$ cat src/rtl/match_controller.sv
// match_controller: two-innings T20 scoring state machine.
// Each ball_valid pulse is one scored delivery. The block tracks runs,
// wickets, overs and balls, moves through the innings, and declares the
// result. All registered state updates one cycle after the input pulse.
// Optional feature macro: FREE_HIT_EN. When it is defined, the delivery
// after a wide/no-ball is a free hit. When it is undefined, free_hit is
// held at 0 and every wicket counts.
module match_controller #(
    parameter int OVERS          = 20,
    parameter int BALLS_PER_OVER = 6,
    parameter int MAX_WICKETS    = 10,
    parameter int SCORE_W        = 9
) (
    input  logic               clk_fpga,
    input  logic               rst_n,
    input  logic               start,
    input  logic               ball_valid,
    input  logic [2:0]         ball_runs,
    input  logic               ball_wicket,
    input  logic               ball_extra,
    output logic [1:0]         innings,
    output logic [SCORE_W-1:0] score1,
    output logic [SCORE_W-1:0] score2,
    output logic [3:0]         wickets,
    output logic [4:0]         overs,
    output logic [2:0]         balls,
    output logic               game_over,
    output logic [1:0]         winner,
    output logic               free_hit
);

    typedef enum logic [2:0] {
        S_IDLE,
        S_INN1,
        S_BREAK,
        S_INN2,
        S_DONE
    } state_t;

    state_t             state_reg, state_next;
    logic [SCORE_W-1:0] score1_reg, score1_next;
    logic [SCORE_W-1:0] score2_reg, score2_next;
    logic [3:0]         wickets_reg, wickets_next;
    logic [4:0]         overs_reg, overs_next;
    logic [2:0]         balls_reg, balls_next;
    logic [1:0]         winner_reg, winner_next;
    logic               free_hit_reg, free_hit_next;

    logic [2:0]         runs_eff;
    logic [3:0]         ball_total;
    logic               wicket_counts;
    logic               innings_end;

    // A 7 on the runs bus is clamped to 6; an extra adds one penalty run.
    assign runs_eff   = (ball_runs == 3'd7) ? 3'd6 : ball_runs;
    assign ball_total = {1'b0, runs_eff} + {3'b000, ball_extra};

`ifdef FREE_HIT_EN
    // On a free hit, a wicket on a legal ball does not count. A wicket on
    // another extra still counts.
    assign wicket_counts = ball_wicket && !(free_hit_reg && !ball_extra);
`else
    assign wicket_counts = ball_wicket;
`endif

    // Add runs to a score and stop at all-ones instead of wrapping.
    function automatic logic [SCORE_W-1:0] sat_add(input logic [SCORE_W-1:0] s,
                                                   input logic [3:0] a);
        logic [SCORE_W:0] sum;
        sum = {1'b0, s} + {{(SCORE_W-3){1'b0}}, a};
        return sum[SCORE_W] ? {SCORE_W{1'b1}} : sum[SCORE_W-1:0];
    endfunction

    // Next-state and next-counter logic. The end of an innings is judged
    // on the post-ball counter values, so the last ball and the state
    // change land on the same clock edge.
    always_comb begin
        state_next    = state_reg;
        score1_next   = score1_reg;
        score2_next   = score2_reg;
        wickets_next  = wickets_reg;
        overs_next    = overs_reg;
        balls_next    = balls_reg;
        winner_next   = winner_reg;
        free_hit_next = free_hit_reg;
        innings_end   = 1'b0;

        case (state_reg)
            S_IDLE, S_DONE: begin
                if (start) begin
                    state_next    = S_INN1;
                    score1_next   = '0;
                    score2_next   = '0;
                    wickets_next  = '0;
                    overs_next    = '0;
                    balls_next    = '0;
                    winner_next   = 2'b00;
                    free_hit_next = 1'b0;
                end
            end

            S_INN1, S_INN2: begin
                if (ball_valid) begin
                    if (state_reg == S_INN1) begin
                        score1_next = sat_add(score1_reg, ball_total);
                    end else begin
                        score2_next = sat_add(score2_reg, ball_total);
                    end

                    if (!ball_extra) begin
                        if (balls_reg == 3'(BALLS_PER_OVER - 1)) begin
                            balls_next = '0;
                            overs_next = overs_reg + 5'd1;
                        end else begin
                            balls_next = balls_reg + 3'd1;
                        end
                    end

                    if (wicket_counts) begin
                        wickets_next = wickets_reg + 4'd1;
                    end

`ifdef FREE_HIT_EN
                    // An extra arms the free hit. A legal ball uses it up.
                    free_hit_next = ball_extra;
`else
                    free_hit_next = 1'b0;
`endif

                    innings_end = (wickets_next == 4'(MAX_WICKETS)) ||
                                  (overs_next == 5'(OVERS)) ||
                                  ((state_reg == S_INN2) && (score2_next > score1_reg));

                    if (innings_end) begin
                        free_hit_next = 1'b0;
                        if (state_reg == S_INN1) begin
                            state_next = S_BREAK;
                        end else begin
                            state_next = S_DONE;
                            if (score2_next > score1_reg) begin
                                winner_next = 2'b10;
                            end else if (score1_reg > score2_next) begin
                                winner_next = 2'b01;
                            end else begin
                                winner_next = 2'b11;
                            end
                        end
                    end
                end
            end

            // The first-innings figures stay on the display through the
            // break. They are cleared when the chase begins.
            S_BREAK: begin
                if (start) begin
                    state_next    = S_INN2;
                    wickets_next  = '0;
                    overs_next    = '0;
                    balls_next    = '0;
                    free_hit_next = 1'b0;
                end
            end

            default: begin
                state_next = S_IDLE;
            end
        endcase
    end

    // State and counter registers. Reset aborts a match immediately.
    always_ff @(posedge clk_fpga or negedge rst_n) begin
        if (!rst_n) begin
            state_reg    <= S_IDLE;
            score1_reg   <= '0;
            score2_reg   <= '0;
            wickets_reg  <= '0;
            overs_reg    <= '0;
            balls_reg    <= '0;
            winner_reg   <= 2'b00;
            free_hit_reg <= 1'b0;
        end else begin
            state_reg    <= state_next;
            score1_reg   <= score1_next;
            score2_reg   <= score2_next;
            wickets_reg  <= wickets_next;
            overs_reg    <= overs_next;
            balls_reg    <= balls_next;
            winner_reg   <= winner_next;
            free_hit_reg <= free_hit_next;
        end
    end

    // Innings code for the display. The break still reports innings 1,
    // because the second innings has not started yet.
    always_comb begin
        case (state_reg)
            S_INN1, S_BREAK: innings = 2'd1;
            S_INN2:          innings = 2'd2;
            S_DONE:          innings = 2'd3;
            default:         innings = 2'd0;
        endcase
    end

    assign score1    = score1_reg;
    assign score2    = score2_reg;
    assign wickets   = wickets_reg;
    assign overs     = overs_reg;
    assign balls     = balls_reg;
    assign game_over = (state_reg == S_DONE);
    assign winner    = winner_reg;
    assign free_hit  = free_hit_reg;

endmodule

$ cat config.mk
export PLATFORM = asap7
export DESIGN_NAME = match_controller
export DESIGN_NICKNAME = d
export VERILOG_FILES = /design/src/rtl/match_controller.sv
export SDC_FILE = /design/constraint.sdc
export NUM_CORES = 1
export LEC_CHECK = 0
export BUFFER_PORTS_ARGS = -buffer_cell BUFx2_ASAP7_75t_R
export CAP_MARGIN = 20
export CORE_AREA = 2 2 12.7 17.2
export CORNER = BC
export DETAILED_ROUTE_END_ITERATION = 16
export DIE_AREA = 0 0 14.7 19.2
export GPL_TIMING_DRIVEN = 0
export HOLD_SLACK_MARGIN = 12.0
export RECOVER_POWER = 25
export SLEW_MARGIN = 10
export SYNTH_ARGS = -nofsm -noshare
export SYNTH_HDL_FRONTEND = slang
export SYNTH_SLANG_ARGS = --single-unit
$ cat constraint.sdc
# times in ps, capacitances in fF
create_clock -name clk_fpga -period 460 [get_ports clk_fpga]
set_clock_uncertainty 10 [all_clocks]
set_input_delay 23 -clock clk_fpga [delete_from_list [all_inputs] [get_ports clk_fpga]]
set_output_delay 23 -clock clk_fpga [all_outputs]
set_load 0.5 [all_outputs]
; Word level (Yosys, flattened, before mapping)
; Cells that the tools add are included.
[totals]
regBits = 36
in_bits = 9
elab_cells = 95
[op_classes]
n_eq_ne = 16
add_sub_neg = 6
order_cmp = 2
n_reduce_logical = 16
n_mux = 47
[op_table]
columns = cell, n
row1 = two-way mux 9 bit, 9
row2 = one-hot mux 9 bit (2 select lines), 2
row3 = two-way mux 3 bit, 10
row4 = two-way mux 5 bit, 6
row5 = adder 9 x 4 -> 10 bit, 2
row6 = two-way mux 4 bit, 5
row7 = greater-than comparator 9 bit, 2
row8 = "!= test 2 bit, second input constant", 7
row9 = two-way mux 2 bit, 6
row10 = AND reduction 4 bit, 3
row11 = one-hot mux 5 bit (2 select lines), 1
row12 = "== test 3 bit, second input constant", 3
row13 = one-hot mux 3 bit (3 select lines), 1
row14 = one-hot mux 4 bit (2 select lines), 1
row15 = "== test 3 x 2 -> 1 bit, second input constant", 2
row16 = one-hot mux 2 bit (3 select lines), 1
row17 = one-hot mux 3 bit (2 select lines), 1
row18 = AND reduction 3 bit, 2
row19 = OR reduction 2 bit, 3
row20 = "adder 5 x 1 -> 5 bit, second input constant", 1
row21 = "== test 5 bit, second input constant", 1
row22 = AND reduction 5 bit, 1
row23 = adder 3 x 1 -> 4 bit, 1
row24 = "adder 4 x 1 -> 4 bit, second input constant", 1
row25 = other kinds (12), 15

; Depth between registers and ports, before layout
; Gate-level depths: netlist of run 1.
[logic_depth]
depth_word = 15
depth_mapped = 17
depth_no_buf = 16

; Worst setup path after synthesis of run 1
; No wires, ideal clock.
[synth_path]
path_type = input -> register
from = input port ball_extra
to = register winner_reg[0], in the netlist winner[0]
slack_ps = 65.8
path_buffers = 1
setup_time_ps = 14.6
path_stages = 17
arrival_ps = 369.6
cell_sequence = BUFx2 -> INVx1 -> AND3x1 -> NOR2x1 -> OR2x2 -> FAx1 -> INVx1 -> FAx1 -> NAND2x1 -> OR5x1 -> NAND2x1 -> XNOR2x2 -> OR4x1 -> AO31x2 -> AO31x2 -> NAND2x1 -> AO21x2
[synth_between]
elab_chain_len = 12
[synth_lines]
columns = element, line
row1 = start: declaration, 20  ; input logic ball_extra,
row2 = adder 3 x 1 -> 4 bit, 56  ; assign ball_total = {1'b0, runs_eff} + {3'b000, ball_extra};
row3 = adder 9 x 4 -> 10 bit, 70  ; sum = {1'b0, s} + {{(SCORE_W-3){1'b0}}, a};
row4 = two-way mux 9 bit, 71  ; return sum[SCORE_W] ? {SCORE_W{1'b1}} : sum[SCORE_W-1:0];
row5 = two-way mux 9 bit, 104  ; if (state_reg == S_INN1) begin
row6 = two-way mux 9 bit, 103  ; if (ball_valid) begin
row7 = two-way mux 9 bit, 88  ; case (state_reg)
row8 = greater-than comparator 9 bit, "132, 140"
row9 = two-way mux 2 bit, 140  ; if (score2_next > score1_reg) begin
row10 = two-way mux 2 bit, 136  ; if (state_reg == S_INN1) begin
row11 = two-way mux 2 bit, 134  ; if (innings_end) begin
row12 = two-way mux 2 bit, 103
row13 = one-hot mux 2 bit (2 select lines), 88
row14 = end signal: assignment, 188  ; winner_reg <= winner_next;
row15 = end: declaration, 46  ; logic [1:0] winner_reg, winner_next;
; Several ways; a longest one is shown, not always the timed one. The select of a mux whose other input is x is not followed.
; A chain may end at the register's enable or synchronous reset.

; Worst setup path in the final report of run 1
[layout_path]
from = input port ball_extra
to = register state_reg[2]
[layout_between]
elab_chain_len = 11
[layout_lines]
columns = element, line
row1 = adder 3 x 1 -> 4 bit, 56
row2 = adder 9 x 4 -> 10 bit, 70
row3 = two-way mux 9 bit, 71
row4 = two-way mux 9 bit, 104
row5 = two-way mux 9 bit, 103
row6 = two-way mux 9 bit, 88
row7 = greater-than comparator 9 bit, 132  ; ((state_reg == S_INN2) && (score2_next > score1_reg));
row8 = logical AND 1 bit, 132
row9 = logical OR 1 bit (*), 131  ; (overs_next == 5'(OVERS)) ||
row10 = != test 2 bit (no line) (*), --
row11 = AND reduction 4 bit (no line) (*), --
row12 = end signal: assignment, 182  ; state_reg <= state_next;
row13 = end: declaration, 40  ; state_t state_reg, state_next;
; Every way passes the cells marked *; elsewhere a longest branch is shown, timed or not. The select of a mux whose other input is x is not followed.

==> results of run 1 <==
## per-layer routing
metal	vias to the layer above	part of all wire, %	global-route usage (%)
M7	-	0	0
M6	0	0	0
M5	0	2.7	1.11
M4	37	7.9	1.56
M3	154	55	9.99
M2	1831	34	8.36
M1	1215	-	-
## report_power, final
part	internal, mW	total, mW	leakage, nW	switching [mW]
Clock	0.0697	0.111	1.07	0.0410
Combinational	0.215	0.456	20.5	0.241
Sequential	0.122	0.157	3.65	0.0349
## synthesized netlist by cell type (all sizes together), types with 7 or more instances
| library cell | n |
|---|---|
| XNOR2 | 7 |
| OR2 | 8 |
| INV | 51 |
| BUF | 12 |
| AOI21 | 8 |
| OA21 | 14 |
| AND2 | 12 |
| AO21 | 39 |
| NOR2 | 17 |
| OR4 | 10 |
| NAND2 | 14 |
| AO32 | 9 |
| AND3 | 18 |
| OAI21 | 10 |
| OR3 | 14 |
| DFFASRHQN | 35 |
## per-stage QoR
stage          instances  setup WS [ps]
2_1_floorplan        346           65.8
3_3_place_gp         498           40.1
3_5_place_dp         498           36.9
4_1_cts              517           65.8
5_1_grt              517           48.5
6_report             517           61.5
## area by class of cell
class / instances / share of cell area [%]
Buffer: 12 / 2.23
Clock buffer: 8 / 2.47
Inverter: 51 / 4.85
Multi-Input combinational cell: 212 / 45.7
Sequential cell: 35 / 27.1
Tap cell: 110 / 6.55
Tie cell: 36 / 3.22
Timing Repair Buffer: 53 / 7.89
## cell families after synthesis
kind of cell / after synthesis
DFF: 35
adders and majority gates: 8
buffers and inverters: 63
other: 2
and+or+nand+nor: 102
xor gates and xnor gates: 8
AOI/OAI and AO/OA: 94
## final timing paths
| check | from | to | cells past startpoint |
|---|---|---|---|
| worst min register to register | wickets[3] | wickets[3] | 1 |
| worst max-delay path | ball_extra | state_reg[2] | 19 |
| min in group clk_fpga | ball_extra | balls[0] | 4 |
| max in group asynchronous | rst_n | score2[7] | 3 |
| worst min-delay path | rst_n | score2[0] | 3 |
| worst max register to register | score2[0] | state_reg[2] | 14 |
## tightest hold or removal path, cell delays in order
cell	delay, ps
BUFx2	10
BUFx2	12
BUFx2	45
## timing repair
action,in CTS,in global routing
resized for setup,0,0
setup buffers,0,0
hold endpoints to repair,47,0
hold buffers,11,0
==> results.cfg, run 1 <==
[critical_path]
path_cells = BUFx2, BUFx2, INVx1, AND3x1, NOR2x1, OR2x2, FAx1, INVx1, FAx1, NAND2x1, OR5x1, NAND2x1, XNOR2x2, OR4x1, AO31x2, AO31x2, OAI21x1, BUFx2, AO32x1
reg2reg_slack_ps = 71
cp.required_ps = 478
cp_top_family = simple AND/OR/NAND/NOR gates
worst_path_most_repeated_cell = BUFx2
max_stage_delay_ps = 41
worstSetupPathType = in2reg
crit_arrival_ps = 417
cp-end-kind = register
critPathBufInv = 5
worstSetupStartpointType = primary input
cp_slowest_cell = OR5x1
crit_fanout = 9

[global_route]
grt_pass1_vias = 3006
grt_usage_pct = 4.37
grt_pass1_wl_mm = 1.56
gr-total-overflow = 0
grt_start_max_net_pins = 36

[clock_network]
cts-buffers-inserted = 5
root_buffer = BUFx4
clkLatencyLatePin_ps = 42
cts_tree = done
h-tree-depth = 2
cts.reportedPaths.clkPinSlew_ps = 16
cts_max_path_buffers = 2
cts.sinks = 35

[synthesis]
yosys.cell_types.count = 38
synth_seq_cells = 35
synth-compound-area-share_pct = 26.5
synth_cells = 312
avgSynthCellArea_um2 = 0.126
ys_seq_area_share_pct = 33.9
synth_comb_area_leader = compound AO/OA/AOI/OAI gates
yosys.area_share.simple_pct = 23.8
syn-cell-area_um2 = 39.2
synth_adder_area_share_pct = 3.42
synth_top_area_share_pct = 33.9
ys.flop_type = DFFASRHQNx1
async_reset_ff_share_pct = 100
yosys.area.top_type = DFFASRHQNx1
synth_warnings = 1
synth_area_leaders = DFFASRHQNx1 34%, AO21x1 8.3%, INVx1 5.4%
synth_xor_area_share_pct = 3.39

[route]
drc = 0
wl_m3_um = 561
vias = 3237
via_per_inst = 6.26
drt_iter0_drc = 59
m4_length_um = 81
drt_first_pass_iters = 4
antenna_left = 0
wirelength_mm = 1.02
m2_length_um = 350
post_drt_wl_per_cell_um = 1.97

[finish]
multi_input_area_um2 = 22.4
fin_nets = 419
regArea_um2 = 13.3
fill_cells = 806
finalInstanceArea_um2 = 49.0
syn_to_final_growth_pct = 24.9
layout_common_cells = 62 x BUFx2, 48 x INVx1, 37 x AO21x1
n_antenna_cell = 0
final_layout_size_suffix_gt1_share_pct = 31.4
final_util_pct = 31.0
final_common_cell = BUFx2

[pwr]
power_leakage_nw = 25.2
power_density_nw_per_um2 = 14800
peakVddDrop_uv = 3180
finalPower_uw = 724

[timing]
hold_slack_ps = 10.6
tightest_slew_ps = 130
hold_viol = 0
slew_violations = 0
setup_tns_ps = 0
fin_crit_sh_pct = 86.6
fmax_ghz = 2.51
setup_viol = 0
relSlewSlack_pct = 59.4
grt_setup_unrepaired = no
min_period_ps = 399

[die]
die_area_um2 = 282
io_pins = 45
die_w_um = 14.7
die_h_um = 19.2
rows = 55
initial_utilization_pct = 24.8
fp.coreArea_um2 = 158

[job]
max_cap_violations = 0

[place]
placed_area_um2 = 46.9
numPortBuffers = 42
gp_congestion = 0.575
place_hpwl_um = 809

[hold_path]
hold_path_class = in2async

[outcome]
outcome = finished clean
No activity file was read; power rests on OpenSTA's default activity.
==> inputs of run 2 (changes only) <==
- CTS_BUF_LIST: unset -> BUFx8_ASAP7_75t_R BUFx16f_ASAP7_75t_R
- CTS_CLUSTER_DIAMETER: unset -> 20
- MAX_ROUTING_LAYER: unset -> M5
==> results.cfg, run 2 (same netlist as run 1, synthesis figures left out) <==
[outcome]
outcome = finished clean

[critical_path]
worstSetupStartpointType = primary input
crit_arrival_ps = 414
cp-end-kind = register
cp-endpoint = winner[0]
r2r_start = score2[0]
crit_fanout = 9
worstSetupPathType = in2reg
cp.required_ps = 472
critPathLaunch = ball_extra
reg2reg_slack_ps = 74
rr_endpoint = winner[0]
reg2regPathDepth = 13

[clock_network]
cts_tree = done
h-tree-depth = 2
cts_setup_buffers = 0
root_buffer = BUFx8
cts_max_path_buffers = 2
cts-buffers-inserted = 5
cts.sinks = 35
cts_resized = 0
cts.reportedPaths.clkPinSlew_ps = 12
cts-hold-fix-buffers = 9
clkLatencyLatePin_ps = 37

[pwr]
power_leakage_nw = 24.9
peakVddDrop_uv = 3430
power_density_nw_per_um2 = 14500

[finish]
final_util_pct = 30.8
fill_cells = 804
layout_common_cells = 60 x BUFx2, 48 x INVx1, 37 x AO21x1
n_antenna_cell = 0
fin_nets = 417
stdcell_count = 515
syn_to_final_growth_pct = 24.1
final_layout_size_suffix_gt1_share_pct = 31.1
final_common_cell = BUFx2
finalInstanceArea_um2 = 48.7

[job]
max_cap_violations = 0

[route]
drt_iter0_drc = 85
wirelength_mm = 1.02
drc = 0
post_drt_wl_per_cell_um = 1.98
drt_first_pass_iters = 3
via_per_inst = 6.24
antenna_left = 0
m2_length_um = 354
wl_m3_um = 555
vias = 3212
m4_length_um = 79

[global_route]
grt_usage_pct = 5.66
grt_start_max_net_pins = 36
grt_pass1_wl_mm = 1.56
grt_pass1_vias = 3004
gr-total-overflow = 0

[hold_path]
hold_path_class = in2async

[place]
numPortBuffers = 42
place_hpwl_um = 809
placed_area_um2 = 46.9
placed_cells = 498
gp_congestion = 0.639

[timing]
fin_crit_sh_pct = 87.3
min_period_ps = 402
setup_tns_ps = 0
hold_viol = 0
tightest_slew_ps = 128
fmax_ghz = 2.49
setup_viol = 0
slew_violations = 0
hold_slack_ps = 8.24
grt_setup_unrepaired = no
relSlewSlack_pct = 59.9

[die]
die_h_um = 19.2
fp.coreArea_um2 = 158
die_w_um = 14.7
io_pins = 45
rows = 55
die_area_um2 = 282
initial_utilization_pct = 24.8
run 2: changes by cell type in the layout (fill, tap and decap cells not counted), sizes merged:
| cell | delta |
|---|---|
| INV | +3 |
| BUF | -5 |
run 2: per-stage QoR:
step | total power, mW | setup slack, ps
after global routing | 0.733 | 43.3
after detailed placement | 0.611 | 36.8
final | 0.704 | 58.5
after global placement | 0.608 | 40.0
after CTS | 0.709 | 61.0
after floorplan | 0.525 | 65.8
run 2: metal layers:
| layer | track usage [%] | share of wire [%] |
|---|---|---|
| M7 | - | 0 |
| M6 | - | 0 |
| M5 | 0.992 | 2.8 |
| M4 | 1.42 | 7.8 |
| M3 | 9.95 | 55 |
| M2 | 8.50 | 35 |
run 2: worst min-delay path by stage:
stage	from	to
after floorplan	rst_n	balls[0]
after global placement	wickets[3]	wickets[3]
after detailed placement	wickets[3]	wickets[3]
final	rst_n	score1[2]
after global routing	ball_wicket	wickets[0]
after CTS	rst_n	score1[2]
run 2: critical path: stages:
cell     delay (ps)
BUFx2            11
BUFx2            21
INVx1            15
AND3x1           24
NOR2x1           15
OR2x2            22
FAx1             15
INVx1            12
FAx1             33
NAND2x1          24
OR5x1            41
NAND2x1          17
XNOR2x2          26
OR4x1            30
AO31x2           20
AO31x2           24
NAND2x1          18
AO21x2           19
run 2: cell type report:
type	count	area (um2)	area share, %
multi-input combinational	212	22.4	46.0
sequential	35	13.3	27.3
timing repair buffer	51	3.72	7.64
tap	110	3.21	6.59
inverter	51	2.38	4.88
tie	36	1.57	3.24
buffer	12	1.09	2.25
clock buffer	5	0.875	1.80
clock inverter	3	0.175	0.360
run 2: report_power, final:
group,switching [mW],internal (mW),leakage (nW),total (mW)
logic,0.239,0.213,20.4,0.452
registers,0.0350,0.123,3.65,0.158
clock network,0.0428,0.0512,0.859,0.0940
total,0.317,0.387,24.9,0.704
==> inputs of run 3 (changes only) <==
- ABC_AREA: unset -> 1
- CORE_AREA: 2 2 12.7 17.2 -> 2 2 13.4 18.1
- DIE_AREA: 0 0 14.7 19.2 -> 0 0 15.4 20.1
==> results.cfg, run 3 <==
[route]
m2_length_um = 368
vias = 3273
m4_length_um = 82
antenna_left = 0
post_drt_wl_per_cell_um = 1.83
wirelength_mm = 1.04
drc = 0
drt_first_pass_iters = 3
maxUsedRoutingLayer = M5
via_per_inst = 5.75
wl_m3_um = 574
drt_iter0_drc = 75

[clock_network]
cts_resized = 0
cts_max_path_buffers = 2
root_buffer = BUFx8
cts-buffers-inserted = 5
cts.sinks = 35
clkLatencyLatePin_ps = 38
cts_tree = done
cts.reportedPaths.clkPinSlew_ps = 14
h-tree-depth = 2

[synthesis]
yosys.cell_types.count = 32
ys.flop_type = DFFASRHQNx1
synth_area_leaders = DFFASRHQNx1 30%, OAI21x1 7.9%, NAND2x1 7.4%
async_reset_ff_share_pct = 100
syn-cell-area_um2 = 44.0
avgSynthCellArea_um2 = 0.123
synth_seq_cells = 35
synth_common_cells = 69 x INVx1, 37 x NAND2x1, 36 x NOR2x1
ys_seq_area_share_pct = 30.1
synth_warnings = 1
synth_top_area_share_pct = 30.1
yosys.area.top_type = DFFASRHQNx1
yosysMostFrequentCell = INVx1
synth_cells = 359

[global_route]
grt_start_max_net_pins = 26
grt_pass1_vias = 3235
gr-total-overflow = 0
grt_usage_pct = 5.36
grt_pass1_wl_mm = 1.66

[critical_path]
crit_arrival_ps = 397
worstSetupStartpointType = primary input
crit_cells = 22
cp-end-kind = register
critPathBufInv = 6
worstSetupPathType = in2reg
crit_fanout = 10
cp-endpoint = state_reg[1]
path_cells = BUFx2, BUFx2, INVx1, AOI21x1, NOR2x1, INVx1, NAND2x1, FAx1, INVx1, FAx1, OAI21x1, AND2x2, OAI21x1, XOR2x2, NAND2x1, OAI21x1, INVx1, AOI21x1, NOR2x1, AOI21x1, OAI21x1, NAND2x1
rr_endpoint = state_reg[1]
r2r_start = score2[0]
cp_top_family = compound AO/OA/AOI/OAI gates
critPathLaunch = ball_extra
cp.required_ps = 473
reg2regPathDepth = 17
cp_slowest_cell = OAI21x1
max_stage_delay_ps = 42
reg2reg_slack_ps = 92

[finish]
final_util_pct = 29.7
syn_to_final_growth_pct = 22.0
final_common_cell = INVx1
fin_nets = 463
layout_common_cells = 69 x INVx1, 57 x BUFx2, 37 x NAND2x1
n_antenna_cell = 0
final_layout_size_suffix_gt1_share_pct = 23.5

[timing]
grt_setup_unrepaired = no
setup_tns_ps = 0
hold_viol = 0
slew_violations = 0
fmax_ghz = 2.60
min_period_ps = 385
relSlewSlack_pct = 69.6
setup_ws_ps = 75.4
tightest_slew_ps = 97.2
setup_viol = 0
fin_crit_sh_pct = 83.6

[place]
pre_cts_slack_ps = 41.8
numPortBuffers = 43
place_hpwl_um = 850
gp_congestion = 0.610

[die]
io_pins = 45
fp.coreArea_um2 = 181
die_h_um = 20.1
initial_utilization_pct = 24.4
rows = 59
die_area_um2 = 310
die_w_um = 15.4

[pwr]
power_density_nw_per_um2 = 13000
peakVddDrop_uv = 2490
power_leakage_nw = 27.7

[hold_path]
hold_path_class = in2async

[outcome]
outcome = finished clean

[job]
max_cap_violations = 0
-- run 3: cell types whose count changed after synthesis, moves of 13 or more --
cell,before,now
AOI21x1,8,22
AO21x1,37,17
INVx1,48,69
OR3x1,14,0
OAI21x1,10,30
NOR2x1,17,36
NAND2x1,14,37
AO22x1,0,13
-- run 3: repair_timing --
item | 4_1_cts | 5_1_grt
setup buffers | 0 | 0
hold buffers | 7 | 0
hold endpoints to repair | 39 | 0
-- run 3: kinds of logic (layout without fill, tap and decap cells) --
logic type / Yosys count / after routing / share of synthesized area (%)
adder cells (fa/ha/maj): 5 / 5 / 2.15
AND/OR/NAND/NOR: 122 / 122 / 27.7
buffers and inverters: 82 / 140 / 9.21
AO/OA/AOI/OAI: 99 / 99 / 25.5
XOR/XNOR: 14 / 14 / 5.13
flip-flops: 35 / 35 / 30.1
other: 2 / 36 / 0.199
-- run 3: metal layers --
layer | track usage [%] | vias to the layer above
M3 | 9.33 | 135
M2 | 8.25 | 1814
M5 | 0.657 | 0
M7 | - | -
M4 | 1.51 | 22
M6 | - | 0
M1 | - | 1302
-- run 3: worst min-delay path by stage --
stage / start / end / slack, ps / cells past startpoint
after floorplan: rst_n / balls[0] / -4 / 0
final: rst_n / overs[0] / 12 / 3
after global placement: winner[0] / winner[0] / 36 / 3
after detailed placement: winner[0] / winner[0] / 36 / 3
after global routing: rst_n / overs[0] / 13 / 3
after CTS: rst_n / overs[0] / 12 / 3
-- run 3: cell type report --
type / count / area [um2]
buffer: 9 / 0.802
sequential: 35 / 13.3
inverter: 73 / 3.25
clock inverter: 3 / 0.233
tie: 36 / 1.57
timing repair buffer: 50 / 3.65
tap: 118 / 3.44
multi-input combinational: 240 / 26.6
clock buffer: 5 / 0.875
fill: 860 / 127
-- run 3: power by group --
group / switching [mW] / internal [mW]
combinational: 0.268 / 0.183
sequential: 0.0276 / 0.120
clock: 0.0478 / 0.0528
total: 0.343 / 0.356
-- run 3: worst register-to-register path, stage by stage (launching register included) --
cell and delay (ps):
DFFASRHQNx1 39, INVx1 16, NAND2x1 11, FAx1 17, INVx1 12, FAx1 21, OAI21x1 42, AND2x2 36
OAI21x1 15, XOR2x2 29, NAND2x1 13, OAI21x1 16, INVx1 10, AOI21x1 11, NOR2x1 12, AOI21x1 21
OAI21x1 12, NAND2x1 12
-- run 3: stage by stage --
stage,std cells,cell area (um2),power [mW],hold WS [ps]
floorplan,393,45.5,0.521,-3.90
global route,569,53.7,0.732,13.5
global placement,554,52.1,0.600,35.9
detailed placement,554,52.1,0.603,36.2
CTS,569,53.7,0.706,12.2
finish,569,53.7,0.699,11.8
